`config.mk`:
```
export PLATFORM = ihp-sg13g2
export DESIGN_NAME = reorder_buffer_flat
export DESIGN_NICKNAME = d
export VERILOG_FILES = /design/src/rtl/reorder_buffer_if.sv /design/src/rtl/reorder_buffer.sv /design/src/flat_wrapper.sv
export SDC_FILE = /design/constraint.sdc
export NUM_CORES = 1
export LEC_CHECK = 0
export BUFFER_PORTS_ARGS = -buffer_cell sg13g2_buf_4
export CAP_MARGIN = 15
export CORE_ASPECT_RATIO = 0.9
export CORE_UTILIZATION = 50
export DETAILED_ROUTE_END_ITERATION = 8
export GPL_ROUTABILITY_DRIVEN = 1
export HOLD_SLACK_MARGIN = 0.1
export PLACE_DENSITY = 0.83
export SLEW_MARGIN = 40
export SYNTH_ARGS = -nofsm -noshare
export SYNTH_HDL_FRONTEND = slang
export SYNTH_SLANG_ARGS = --single-unit
```
`constraint.sdc`:
```
create_clock -name clk -period 1.9 [get_ports clk]
set_input_delay 0.38 -clock clk [delete_from_list [all_inputs] [get_ports clk]]
set_output_delay 0.38 -clock clk [all_outputs]
set_load 0.05 [all_outputs]
```
`src/rtl/reorder_buffer_if.sv`:
```
// ---------------------------------------------------------------------------
// reorder_buffer_if
// Purpose : bundles the dispatch, completion (CDB), retirement and status
//           signals of reorder_buffer into one interface.
// Modports: master - decoder/CDB/free-list side (drives dispatch + CDB)
//           slave  - the reorder buffer itself
// Signals :
//   dispatch_valid/has_dest/dest/dest_old  renamed instruction offered
//   dispatch_ready                         buffer can accept this cycle
//   dispatch_tag                           tag the offered entry will receive
//   cdb_valid/cdb_tag                      completion broadcast
//   return_flag/commit_phys_reg            registered preg return to free list
//   rob_count/rob_empty                    occupancy status
//   flush                                  only when ROB_FLUSH_EN is defined
//
// Handshake: a dispatch transfer happens on a rising clk edge where
// dispatch_valid && dispatch_ready are both 1. dispatch_ready depends only on
// the buffer occupancy, never on dispatch_valid. cdb_valid and return_flag are
// single-cycle pulses with no back-pressure.
// ---------------------------------------------------------------------------
interface reorder_buffer_if #(
    parameter int ROB_DEPTH = 8,
    parameter int PREG_W    = 5
);
    localparam int TAG_W = $clog2(ROB_DEPTH);

    logic              dispatch_valid;
    logic              dispatch_has_dest;
    logic [PREG_W-1:0] dispatch_dest;
    logic [PREG_W-1:0] dispatch_dest_old;
    logic              dispatch_ready;
    logic [TAG_W-1:0]  dispatch_tag;
    logic              cdb_valid;
    logic [TAG_W-1:0]  cdb_tag;
    logic              return_flag;
    logic [PREG_W-1:0] commit_phys_reg;
    logic [TAG_W:0]    rob_count;
    logic              rob_empty;
`ifdef ROB_FLUSH_EN
    logic              flush;
`endif

    modport master (
`ifdef ROB_FLUSH_EN
        output flush,
`endif
        output dispatch_valid, dispatch_has_dest, dispatch_dest, dispatch_dest_old,
        output cdb_valid, cdb_tag,
        input  dispatch_ready, dispatch_tag, return_flag, commit_phys_reg,
        input  rob_count, rob_empty
    );

    modport slave (
`ifdef ROB_FLUSH_EN
        input  flush,
`endif
        input  dispatch_valid, dispatch_has_dest, dispatch_dest, dispatch_dest_old,
        input  cdb_valid, cdb_tag,
        output dispatch_ready, dispatch_tag, return_flag, commit_phys_reg,
        output rob_count, rob_empty
    );
endinterface

```
`src/rtl/reorder_buffer.sv`:
```
// ---------------------------------------------------------------------------
// reorder_buffer
// Purpose : in-order retirement buffer behind register renaming. Renamed
//           instructions are allocated at the tail, marked done by the CDB,
//           and retired from the head one per cycle in program order. Each
//           retirement hands the previous mapping (dest_old) back to the
//           rename free list, except preg 0 or entries without a dest.
// Ports   :
//   clk    rising-edge clock
//   reset  asynchronous, active-high
//   rob    reorder_buffer_if.slave (dispatch, CDB, retire, status)
// Option  : define ROB_FLUSH_EN to add the rob.flush squash input.
// ---------------------------------------------------------------------------
module reorder_buffer #(
    parameter int ROB_DEPTH = 8,
    parameter int PREG_W    = 5
) (
    input  logic            clk,
    input  logic            reset,
    reorder_buffer_if.slave rob
);
    localparam int TAG_W = $clog2(ROB_DEPTH);
    localparam logic [TAG_W:0] FULL_CNT = (TAG_W+1)'(ROB_DEPTH);

    // Per-entry storage
    logic [ROB_DEPTH-1:0] r_valid;
    logic [ROB_DEPTH-1:0] r_done;
    logic [ROB_DEPTH-1:0] r_has_dest;
    logic [PREG_W-1:0]    r_dest     [ROB_DEPTH];
    logic [PREG_W-1:0]    r_dest_old [ROB_DEPTH];

    logic [TAG_W-1:0]     r_head;
    logic [TAG_W-1:0]     r_tail;
    logic [TAG_W:0]       r_count;
    logic                 r_return_flag;
    logic [PREG_W-1:0]    r_commit_phys_reg;

    logic                 w_dispatch;
    logic                 w_retire;
    logic                 w_return;
    logic                 w_flush;
    logic                 w_unused_dest;

`ifdef ROB_FLUSH_EN
    assign w_flush = rob.flush;
`else
    assign w_flush = 1'b0;
`endif

    // Ready looks at the registered count only: a full buffer stalls dispatch
    // even on an edge where the head retires.
    assign rob.dispatch_ready  = (r_count != FULL_CNT);
    assign rob.dispatch_tag    = r_tail;
    assign rob.rob_count       = r_count;
    assign rob.rob_empty       = (r_count == '0);
    assign rob.return_flag     = r_return_flag;
    assign rob.commit_phys_reg = r_commit_phys_reg;

    assign w_dispatch = rob.dispatch_valid && (r_count != FULL_CNT);
    // Uses the done bit as it stood before this edge, so a CDB hitting the
    // head on the same edge retires one edge later.
    assign w_retire   = r_valid[r_head] && r_done[r_head];
    // Preg 0 is the hard-wired zero mapping and never goes back to the pool.
    assign w_return   = r_has_dest[r_head] && (r_dest_old[r_head] != '0);

    // The new dest is kept with the entry for debug visibility only; retirement
    // needs just dest_old.
    assign w_unused_dest = ^r_dest[r_head];

    always_ff @(posedge clk or posedge reset) begin
        if (reset) begin
            r_valid           <= '0;
            r_done            <= '0;
            r_has_dest        <= '0;
            r_head            <= '0;
            r_tail            <= '0;
            r_count           <= '0;
            r_return_flag     <= 1'b0;
            r_commit_phys_reg <= '0;
            for (int i = 0; i < ROB_DEPTH; i++) begin
                r_dest[i]     <= '0;
                r_dest_old[i] <= '0;
            end
        end else if (w_flush) begin
            r_valid           <= '0;
            r_done            <= '0;
            r_head            <= '0;
            r_tail            <= '0;
            r_count           <= '0;
            r_return_flag     <= 1'b0;
            r_commit_phys_reg <= '0;
        end else begin
            // Completion first; retire and dispatch below override it on the
            // same entry (later non-blocking assignments win).
            if (rob.cdb_valid && r_valid[rob.cdb_tag]) begin
                r_done[rob.cdb_tag] <= 1'b1;
            end

            if (w_retire) begin
                r_valid[r_head]   <= 1'b0;
                r_done[r_head]    <= 1'b0;
                r_head            <= r_head + TAG_W'(1);
                r_return_flag     <= w_return;
                r_commit_phys_reg <= w_return ? r_dest_old[r_head] : '0;
            end else begin
                r_return_flag     <= 1'b0;
                r_commit_phys_reg <= '0;
            end

            // A CDB naming the slot being allocated loses to the allocation.
            if (w_dispatch) begin
                r_valid[r_tail]    <= 1'b1;
                r_done[r_tail]     <= 1'b0;
                r_has_dest[r_tail] <= rob.dispatch_has_dest;
                r_dest[r_tail]     <= rob.dispatch_dest;
                r_dest_old[r_tail] <= rob.dispatch_dest_old;
                r_tail             <= r_tail + TAG_W'(1);
            end

            case ({w_dispatch, w_retire})
                2'b10:   r_count <= r_count + (TAG_W+1)'(1);
                2'b01:   r_count <= r_count - (TAG_W+1)'(1);
                default: r_count <= r_count;
            endcase
        end
    end
endmodule

```
`src/flat_wrapper.sv`:
```
// flat-port wrapper written by rule: the top's interface ports become plain ports
module reorder_buffer_flat 
#(
    parameter int ROB_DEPTH = 8,
    parameter int PREG_W    = 5
)
  (clk, reset, rob_dispatch_valid, rob_dispatch_has_dest, rob_dispatch_dest, rob_dispatch_dest_old, rob_cdb_valid, rob_cdb_tag, rob_dispatch_ready, rob_dispatch_tag, rob_return_flag, rob_commit_phys_reg, rob_rob_count, rob_rob_empty);
  reorder_buffer_if #(.ROB_DEPTH(ROB_DEPTH), .PREG_W(PREG_W)) rob_i ();
  input  logic clk;
  input  logic reset;
  input wire logic [$bits(rob_i.dispatch_valid)-1:0] rob_dispatch_valid;
  input wire logic [$bits(rob_i.dispatch_has_dest)-1:0] rob_dispatch_has_dest;
  input wire logic [$bits(rob_i.dispatch_dest)-1:0] rob_dispatch_dest;
  input wire logic [$bits(rob_i.dispatch_dest_old)-1:0] rob_dispatch_dest_old;
  input wire logic [$bits(rob_i.cdb_valid)-1:0] rob_cdb_valid;
  input wire logic [$bits(rob_i.cdb_tag)-1:0] rob_cdb_tag;
  output wire logic [$bits(rob_i.dispatch_ready)-1:0] rob_dispatch_ready;
  output wire logic [$bits(rob_i.dispatch_tag)-1:0] rob_dispatch_tag;
  output wire logic [$bits(rob_i.return_flag)-1:0] rob_return_flag;
  output wire logic [$bits(rob_i.commit_phys_reg)-1:0] rob_commit_phys_reg;
  output wire logic [$bits(rob_i.rob_count)-1:0] rob_rob_count;
  output wire logic [$bits(rob_i.rob_empty)-1:0] rob_rob_empty;
  assign rob_i.dispatch_valid = rob_dispatch_valid;
  assign rob_i.dispatch_has_dest = rob_dispatch_has_dest;
  assign rob_i.dispatch_dest = rob_dispatch_dest;
  assign rob_i.dispatch_dest_old = rob_dispatch_dest_old;
  assign rob_i.cdb_valid = rob_cdb_valid;
  assign rob_i.cdb_tag = rob_cdb_tag;
  assign rob_dispatch_ready = rob_i.dispatch_ready;
  assign rob_dispatch_tag = rob_i.dispatch_tag;
  assign rob_return_flag = rob_i.return_flag;
  assign rob_commit_phys_reg = rob_i.commit_phys_reg;
  assign rob_rob_count = rob_i.rob_count;
  assign rob_rob_empty = rob_i.rob_empty;
  reorder_buffer #(.ROB_DEPTH(ROB_DEPTH), .PREG_W(PREG_W)) u_core (.clk(clk), .reset(reset), .rob(rob_i));
endmodule
```
==> results of run 1 <==
==> critical path, cell delays in order (launching register included) <==
cell,delay (ns)
dfrbpq_1,0.21
buf_1,0.14
nand2b_2,0.14
a21o_1,0.09
and4_1,0.26
nand2b_2,0.20
buf_1,0.13
nand2_2,0.11
nor2_1,0.07
==> layout make-up <==
type | count | area (µm²) | area share (%)
Inverter | 10 | 56.2 | 0.730
Timing Repair Buffer | 54 | 588 | 7.63
Multi-Input combinational cell | 201 | 2750 | 35.7
Clock buffer | 17 | 392 | 5.08
Sequential cell | 80 | 3920 | 50.8
==> cell usage in the layout (no fill, tap or decap), types with 5 or more instances in the layout <==
cell      count
dfrbpq_1     80
or2_1         5
mux2_1       65
nor2b_1      11
and2_1        5
o21ai_1       5
a221oi_1      6
nor2_1       13
inv_1         9
mux4_1        7
a21o_1        5
xnor2_1       9
a22oi_1       7
a21oi_1      11
buf_1        27
nand2_1      19
buf_8        16
nand3_1       8
buf_4        28
==> per-stage QoR <==
stage | util, % | std cells
after floorplan | - | 307
after global placement | 53.9 | 345
after detailed placement | 53.9 | 345
after CTS | 56.8 | 362
after global routing | 56.8 | 362
final | 56.8 | 362
==> Yosys cell counts (3+ instances only) <==
cell type	n	area, µm²
a21oi_1	11	99.8
a221oi_1	6	87.1
buf_2	7	63.5
and2_1	5	45.4
nor2_1	13	94.3
dfrbpq_1	80	3920
or2_1	5	45.4
xnor2_1	9	131
and4_1	3	43.5
buf_1	4	29.0
a22oi_1	7	75.9
o21ai_1	5	45.4
mux2_1	65	1180
nand4_1	3	32.7
nor3_1	3	27.2
nor2b_1	11	99.8
a21o_1	5	63.5
nand2_1	19	138
inv_1	10	54.4
nand3_1	8	72.6
mux4_1	7	267
==> where the power goes <==
group          switching [mW]  total (mW)  internal, mW
sequential              0.368        3.77          3.40
combinational            1.00        2.14          1.14
clock                   0.405        1.04         0.634
==> routing by layer <==
| metal | wire [µm] | global-route usage (%) |
|---|---|---|
| Metal5 | 20 | 0 |
| Metal4 | 426 | 0.0786 |
| Metal3 | 4580 | 9.97 |
| Metal2 | 5960 | 18.1 |
==> worst min-delay path by stage <==
stage                              from                    end
6_report       rob_dispatch_dest_old[4]  u_core.r_dest_old[39]
5_1_grt        rob_dispatch_dest_old[4]  u_core.r_dest_old[39]
4_1_cts        rob_dispatch_dest_old[0]  u_core.r_dest_old[30]
3_5_place_dp           u_core.r_done[5]       u_core.r_done[5]
3_3_place_gp           u_core.r_done[7]       u_core.r_done[7]
2_1_floorplan          u_core.r_done[5]       u_core.r_done[5]
==> kinds of logic (layout without fill, tap and decap cells) <==
family | count (synthesis) | count (layout) | synth area share (%)
and+or+nand+nor | 84 | 84 | 11.2
DFF | 80 | 80 | 56.5
muxes | 72 | 72 | 20.8
AOI/OAI and AO/OA | 35 | 35 | 5.56
buffers and inverters | 26 | 81 | 3.87
xor gates and xnor gates | 10 | 10 | 2.09
==> flow_metrics.tcl, run 1 <==
set metrics [dict create \
    port_buffers 27 \
    maxCapViolCount 0 \
    min_path_type "primary input to flip-flop" \
    ir_drop_mv 11.4 \
    clk_pin_slew_ns 0.03 \
    drc 0 \
    netlist_area_um2 6940 \
    r2r_setup_slack_ns 0.43 \
    arrival_ns 1.67 \
    fp.dieH_um 147 \
    grt_usage_pct 6.78 \
    ys_seq_area_share_pct 56.5 \
    r2r-end "u_core.rob.commit_phys_reg[0]" \
    grt_max_degree 17 \
    fill_cells 671 \
    cts_root_buf "buf_4" \
    taps 0 \
    drv_fanout 1 \
    antenna_left 0 \
    final_layout_size_suffix_gt1_share_pct 15.2 \
    gr-total-overflow 0 \
    ys_ff_latch 80 \
    n_antenna_cell 0 \
    crit_path_start "u_core.r_head[1]" \
    post-route-cell-area_um2 7710 \
    setup_tns_ns 0 \
    p_per_area_nw_per_um2 901 \
    cts_inserted_buffers 17 \
    cts_hold_buf 0 \
    clkSinkCount 80 \
    routed-via-count 2516 \
    p_total_mw 6.95 \
    core_um2 13600 \
    worst_hold_slack_ns 0.264 \
    dr.pass1.iters 4 \
    largest_reg_flops 40 \
    violations "fanout limit" \
    start_kind "flip-flop" \
    cp_max_fo 8 \
    timing.rr.start "u_core.r_head[1]" \
    outcome "complete, but fails checks" \
    whs_path_depth 2 \
    cp-end-kind "flip-flop" \
    largest_register "u_core.r_dest_old" \
    clock_latency_ns 0.33 \
    boundaryPins 33 \
    wirelength_um 11000 \
    clk_path_buf_depth 2 \
    rsz0062_at_grt "no" \
    postCtsSetupBuffers 0 \
    worstSetupEndpoint "u_core.rob.commit_phys_reg[0]" \
    p_leak_nw 424 \
    grt_first_pass_wirelength_um 17800 \
    ys_warn_count 1 \
    dpl_worst_slack_ns 0.353 \
    post-route-period-util_pct 77.3 \
    cts_tree "done" \
    fmax_mhz 681 \
    layout.nets 382 \
    netlist_instances 307 \
    placed_area_um2 7320 \
    setup_ws_ns 0.431 \
    dp_hpwl_um 8160 \
    dr.first_iter.drc_count 158 \
    slew_headroom_pct 87.0 \
    syn-num-nets 325 \
    finalClockSkew_ns 0.00597 \
    finalSetupViolations 0 \
    die_x_um 159 \
    ys.flop_type "dfrbpq_1" \
    reg2reg_depth 8 \
    finalWorstPathRequiredPeriod_ns 1.47 \
    place_congestion 0.459 \
    post_cts_resized 0 \
    synth.distinct_cells 36 \
    die_area_um2 23400 \
    critPathKind "flip-flop to flip-flop" \
    hold_viol_final 0 \
    htree_levels 4 \
    worst_pin_slew_ns 0.327 \
    avgSynthCellArea_um2 22.6 \
    row_count 29 \
    grt_antenna_before_repair 0 \
    first_global_vias 2602 \
    wl_per_cell_um 30.3 \
    initial_core_util_pct 51.1 \
    via_per_inst 6.95 \
    area_growth_pct 11.1 \
    crit_required_ns 2.10 \
    drv_slew 0 \
]
(Power assumes the default switching activity.)
==> run 2, diff against run 1 <==
==> constraint.sdc (replaced) <==
create_clock -name clk -period 1.2 [get_ports clk]
set_input_delay 0.24 -clock clk [delete_from_list [all_inputs] [get_ports clk]]
set_output_delay 0.24 -clock clk [all_outputs]
set_load 0.05 [all_outputs]
==> run 2 against run 1 <==
- the run ends with fanout limit, setup timing unresolved
- via count is 5.9% higher
- wire length is 7.4% higher
- fmax is 17% higher
- cell area is 9.7% higher
- worst hold slack worse by 0.13 ns
- total power is 71% higher
- clock skew hardly changed
- sequential cell count stayed put
- sequential share of layout area is 4.4 points lower
- largest cell class unchanged
- highest routed layer is now Metal4
==> flow_metrics.tcl, run 2 (synthesis results as in run 1) <==
set metrics [dict create \
    fill_cells 634 \
    clock_latency_ns 0.34 \
    via_per_inst 6.27 \
    fmax_mhz 797 \
    critPathKind "flip-flop to flip-flop" \
    p_per_area_nw_per_um2 1400 \
    cp-end-kind "flip-flop" \
    finalSetupViolations 8 \
    antenna_left 0 \
    first_global_vias 2800 \
    violations "fanout limit, setup timing" \
    post-place-cells 383 \
    gr-total-overflow 0 \
    largest_reg_flops 40 \
    finalWorstPathRequiredPeriod_ns 1.25 \
    grt_antenna_before_repair 0 \
    cp_max_fo 8 \
    slew_headroom_pct 90.4 \
    port_buffers 27 \
    placed_area_um2 7750 \
    maxCapViolCount 0 \
    place_congestion 0.474 \
    clk_path_buf_depth 2 \
    wirelength_um 11800 \
    p_total_mw 11.9 \
    outcome "complete, but fails checks" \
    finalClockSkew_ns 0.00625 \
    die_x_um 159 \
    setup_ws_ns -0.0541 \
    final_cells 425 \
    final_layout_size_suffix_gt1_share_pct 22.4 \
    drv_fanout 1 \
    cts_tree "done" \
    taps 0 \
    rsz0062_at_grt "yes" \
    clkSinkCount 80 \
    p_leak_nw 389 \
    htree_levels 4 \
    dr.first_iter.drc_count 171 \
    cts_root_buf "buf_4" \
    layout_commonest_cell "dfrbpq_1" \
    layout.nets 430 \
    dr.pass1.iters 5 \
    ir_drop_mv 15.3 \
    post-route-cell-area_um2 8460 \
    area_growth_pct 21.9 \
    boundaryPins 33 \
    row_count 29 \
    n_antenna_cell 0 \
    arrival_ns 1.46 \
    drc 0 \
    grt_usage_pct 7.06 \
    wl_per_cell_um 27.8 \
    drv_slew 0 \
    dp_hpwl_um 8580 \
    routed-via-count 2665 \
    initial_core_util_pct 51.1 \
    fp.dieH_um 147 \
    start_kind "flip-flop" \
    worst_pin_slew_ns 0.241 \
    cts_inserted_buffers 17 \
    grt_first_pass_wirelength_um 18600 \
    core_um2 13600 \
    clk_pin_slew_ns 0.04 \
    post-route-period-util_pct 105 \
    hold_viol_final 0 \
    grt_max_degree 17 \
    crit_required_ns 1.41 \
    layout_common_cells "dfrbpq_1, mux2_1, buf_1" \
    largest_register "u_core.r_dest_old" \
    min_path_type "primary input to flip-flop" \
    die_area_um2 23400 \
]
-- run 2: where the power goes --
group / internal [mW] / total [mW] / switching [mW]
registers: 5.40 / 5.96 / 0.560
clock network: 1.14 / 1.87 / 0.720
logic: 2.28 / 4.05 / 1.76
total: 8.82 / 11.9 / 3.04
-- run 2: layout make-up --
class                      count  area (µm²)  area share [%]
sequential                    80        3930            46.4
multi-input combinational    201        2770            32.8
timing repair buffer         102        1200            14.2
clock buffer                  32         501            5.92
inverter                      10        56.2           0.665
-- run 2: metrics by stage --
| stage | TNS [ns] | hold WS [ns] | setup slack, ns | util, % |
|---|---|---|---|---|
| 2_1_floorplan | -0.678 | 0.265 | -0.0697 | - |
| 3_5_place_dp | -0.195 | 0.280 | -0.0334 | 57.1 |
| 6_report | -0.169 | 0.132 | -0.0541 | 62.3 |
| 4_1_cts | 0 | 0.102 | 0.00165 | 61.1 |
| 5_1_grt | -0.602 | 0.102 | -0.0890 | 62.3 |
| 3_3_place_gp | -0.0179 | 0.277 | -0.0173 | 57.0 |
-- run 2: critical path, stage by stage (launching register included) --
cell and delay (ns):
dfrbpq_2 0.23, buf_2 0.11, nor2b_1 0.05, o21ai_1 0.07, and4_1 0.18, nand2b_2 0.11
buf_8 0.09, mux2_1 0.18, xnor2_1 0.10
-- run 2: worst paths after layout --
kind / cells past startpoint / slack, ns / from / endpoint
setup / recovery: 8 / -0.05 / u_core.r_head[0] / u_core.rob.rob_count[3]
max in group asynchronous: 5 / 0.51 / reset / u_core.r_dest_old[12]
hold reg to reg: 2 / 0.29 / u_core.r_done[7] / u_core.r_done[7]
setup reg to reg: 8 / -0.05 / u_core.r_head[0] / u_core.rob.rob_count[3]
hold / removal: 2 / 0.13 / rob_dispatch_dest_old[0] / u_core.r_dest_old[35]
min in group asynchronous: 2 / 0.20 / reset / u_core.r_dest_old[29]
-- run 2: per-layer routing --
metal	vias to the layer above	routed length [µm]	share of wire (%)	global-route usage, %
Metal1	1389	-	-	-
Metal2	1232	6510	55	18.4
Metal3	44	4990	42	10.7
Metal4	0	294	2.5	0.0982
Metal5	-	0	0	0
-- run 2: what timing repair did --
item / 4_1_cts / 5_1_grt
hold buffers: 0 / 5
setup buffers: 4 / 2
gates resized for setup: 6 / 9
pin swaps: 2 / 4
endpoints found under the setup margin: 11 / 28
endpoints found under the hold margin: 0 / 25
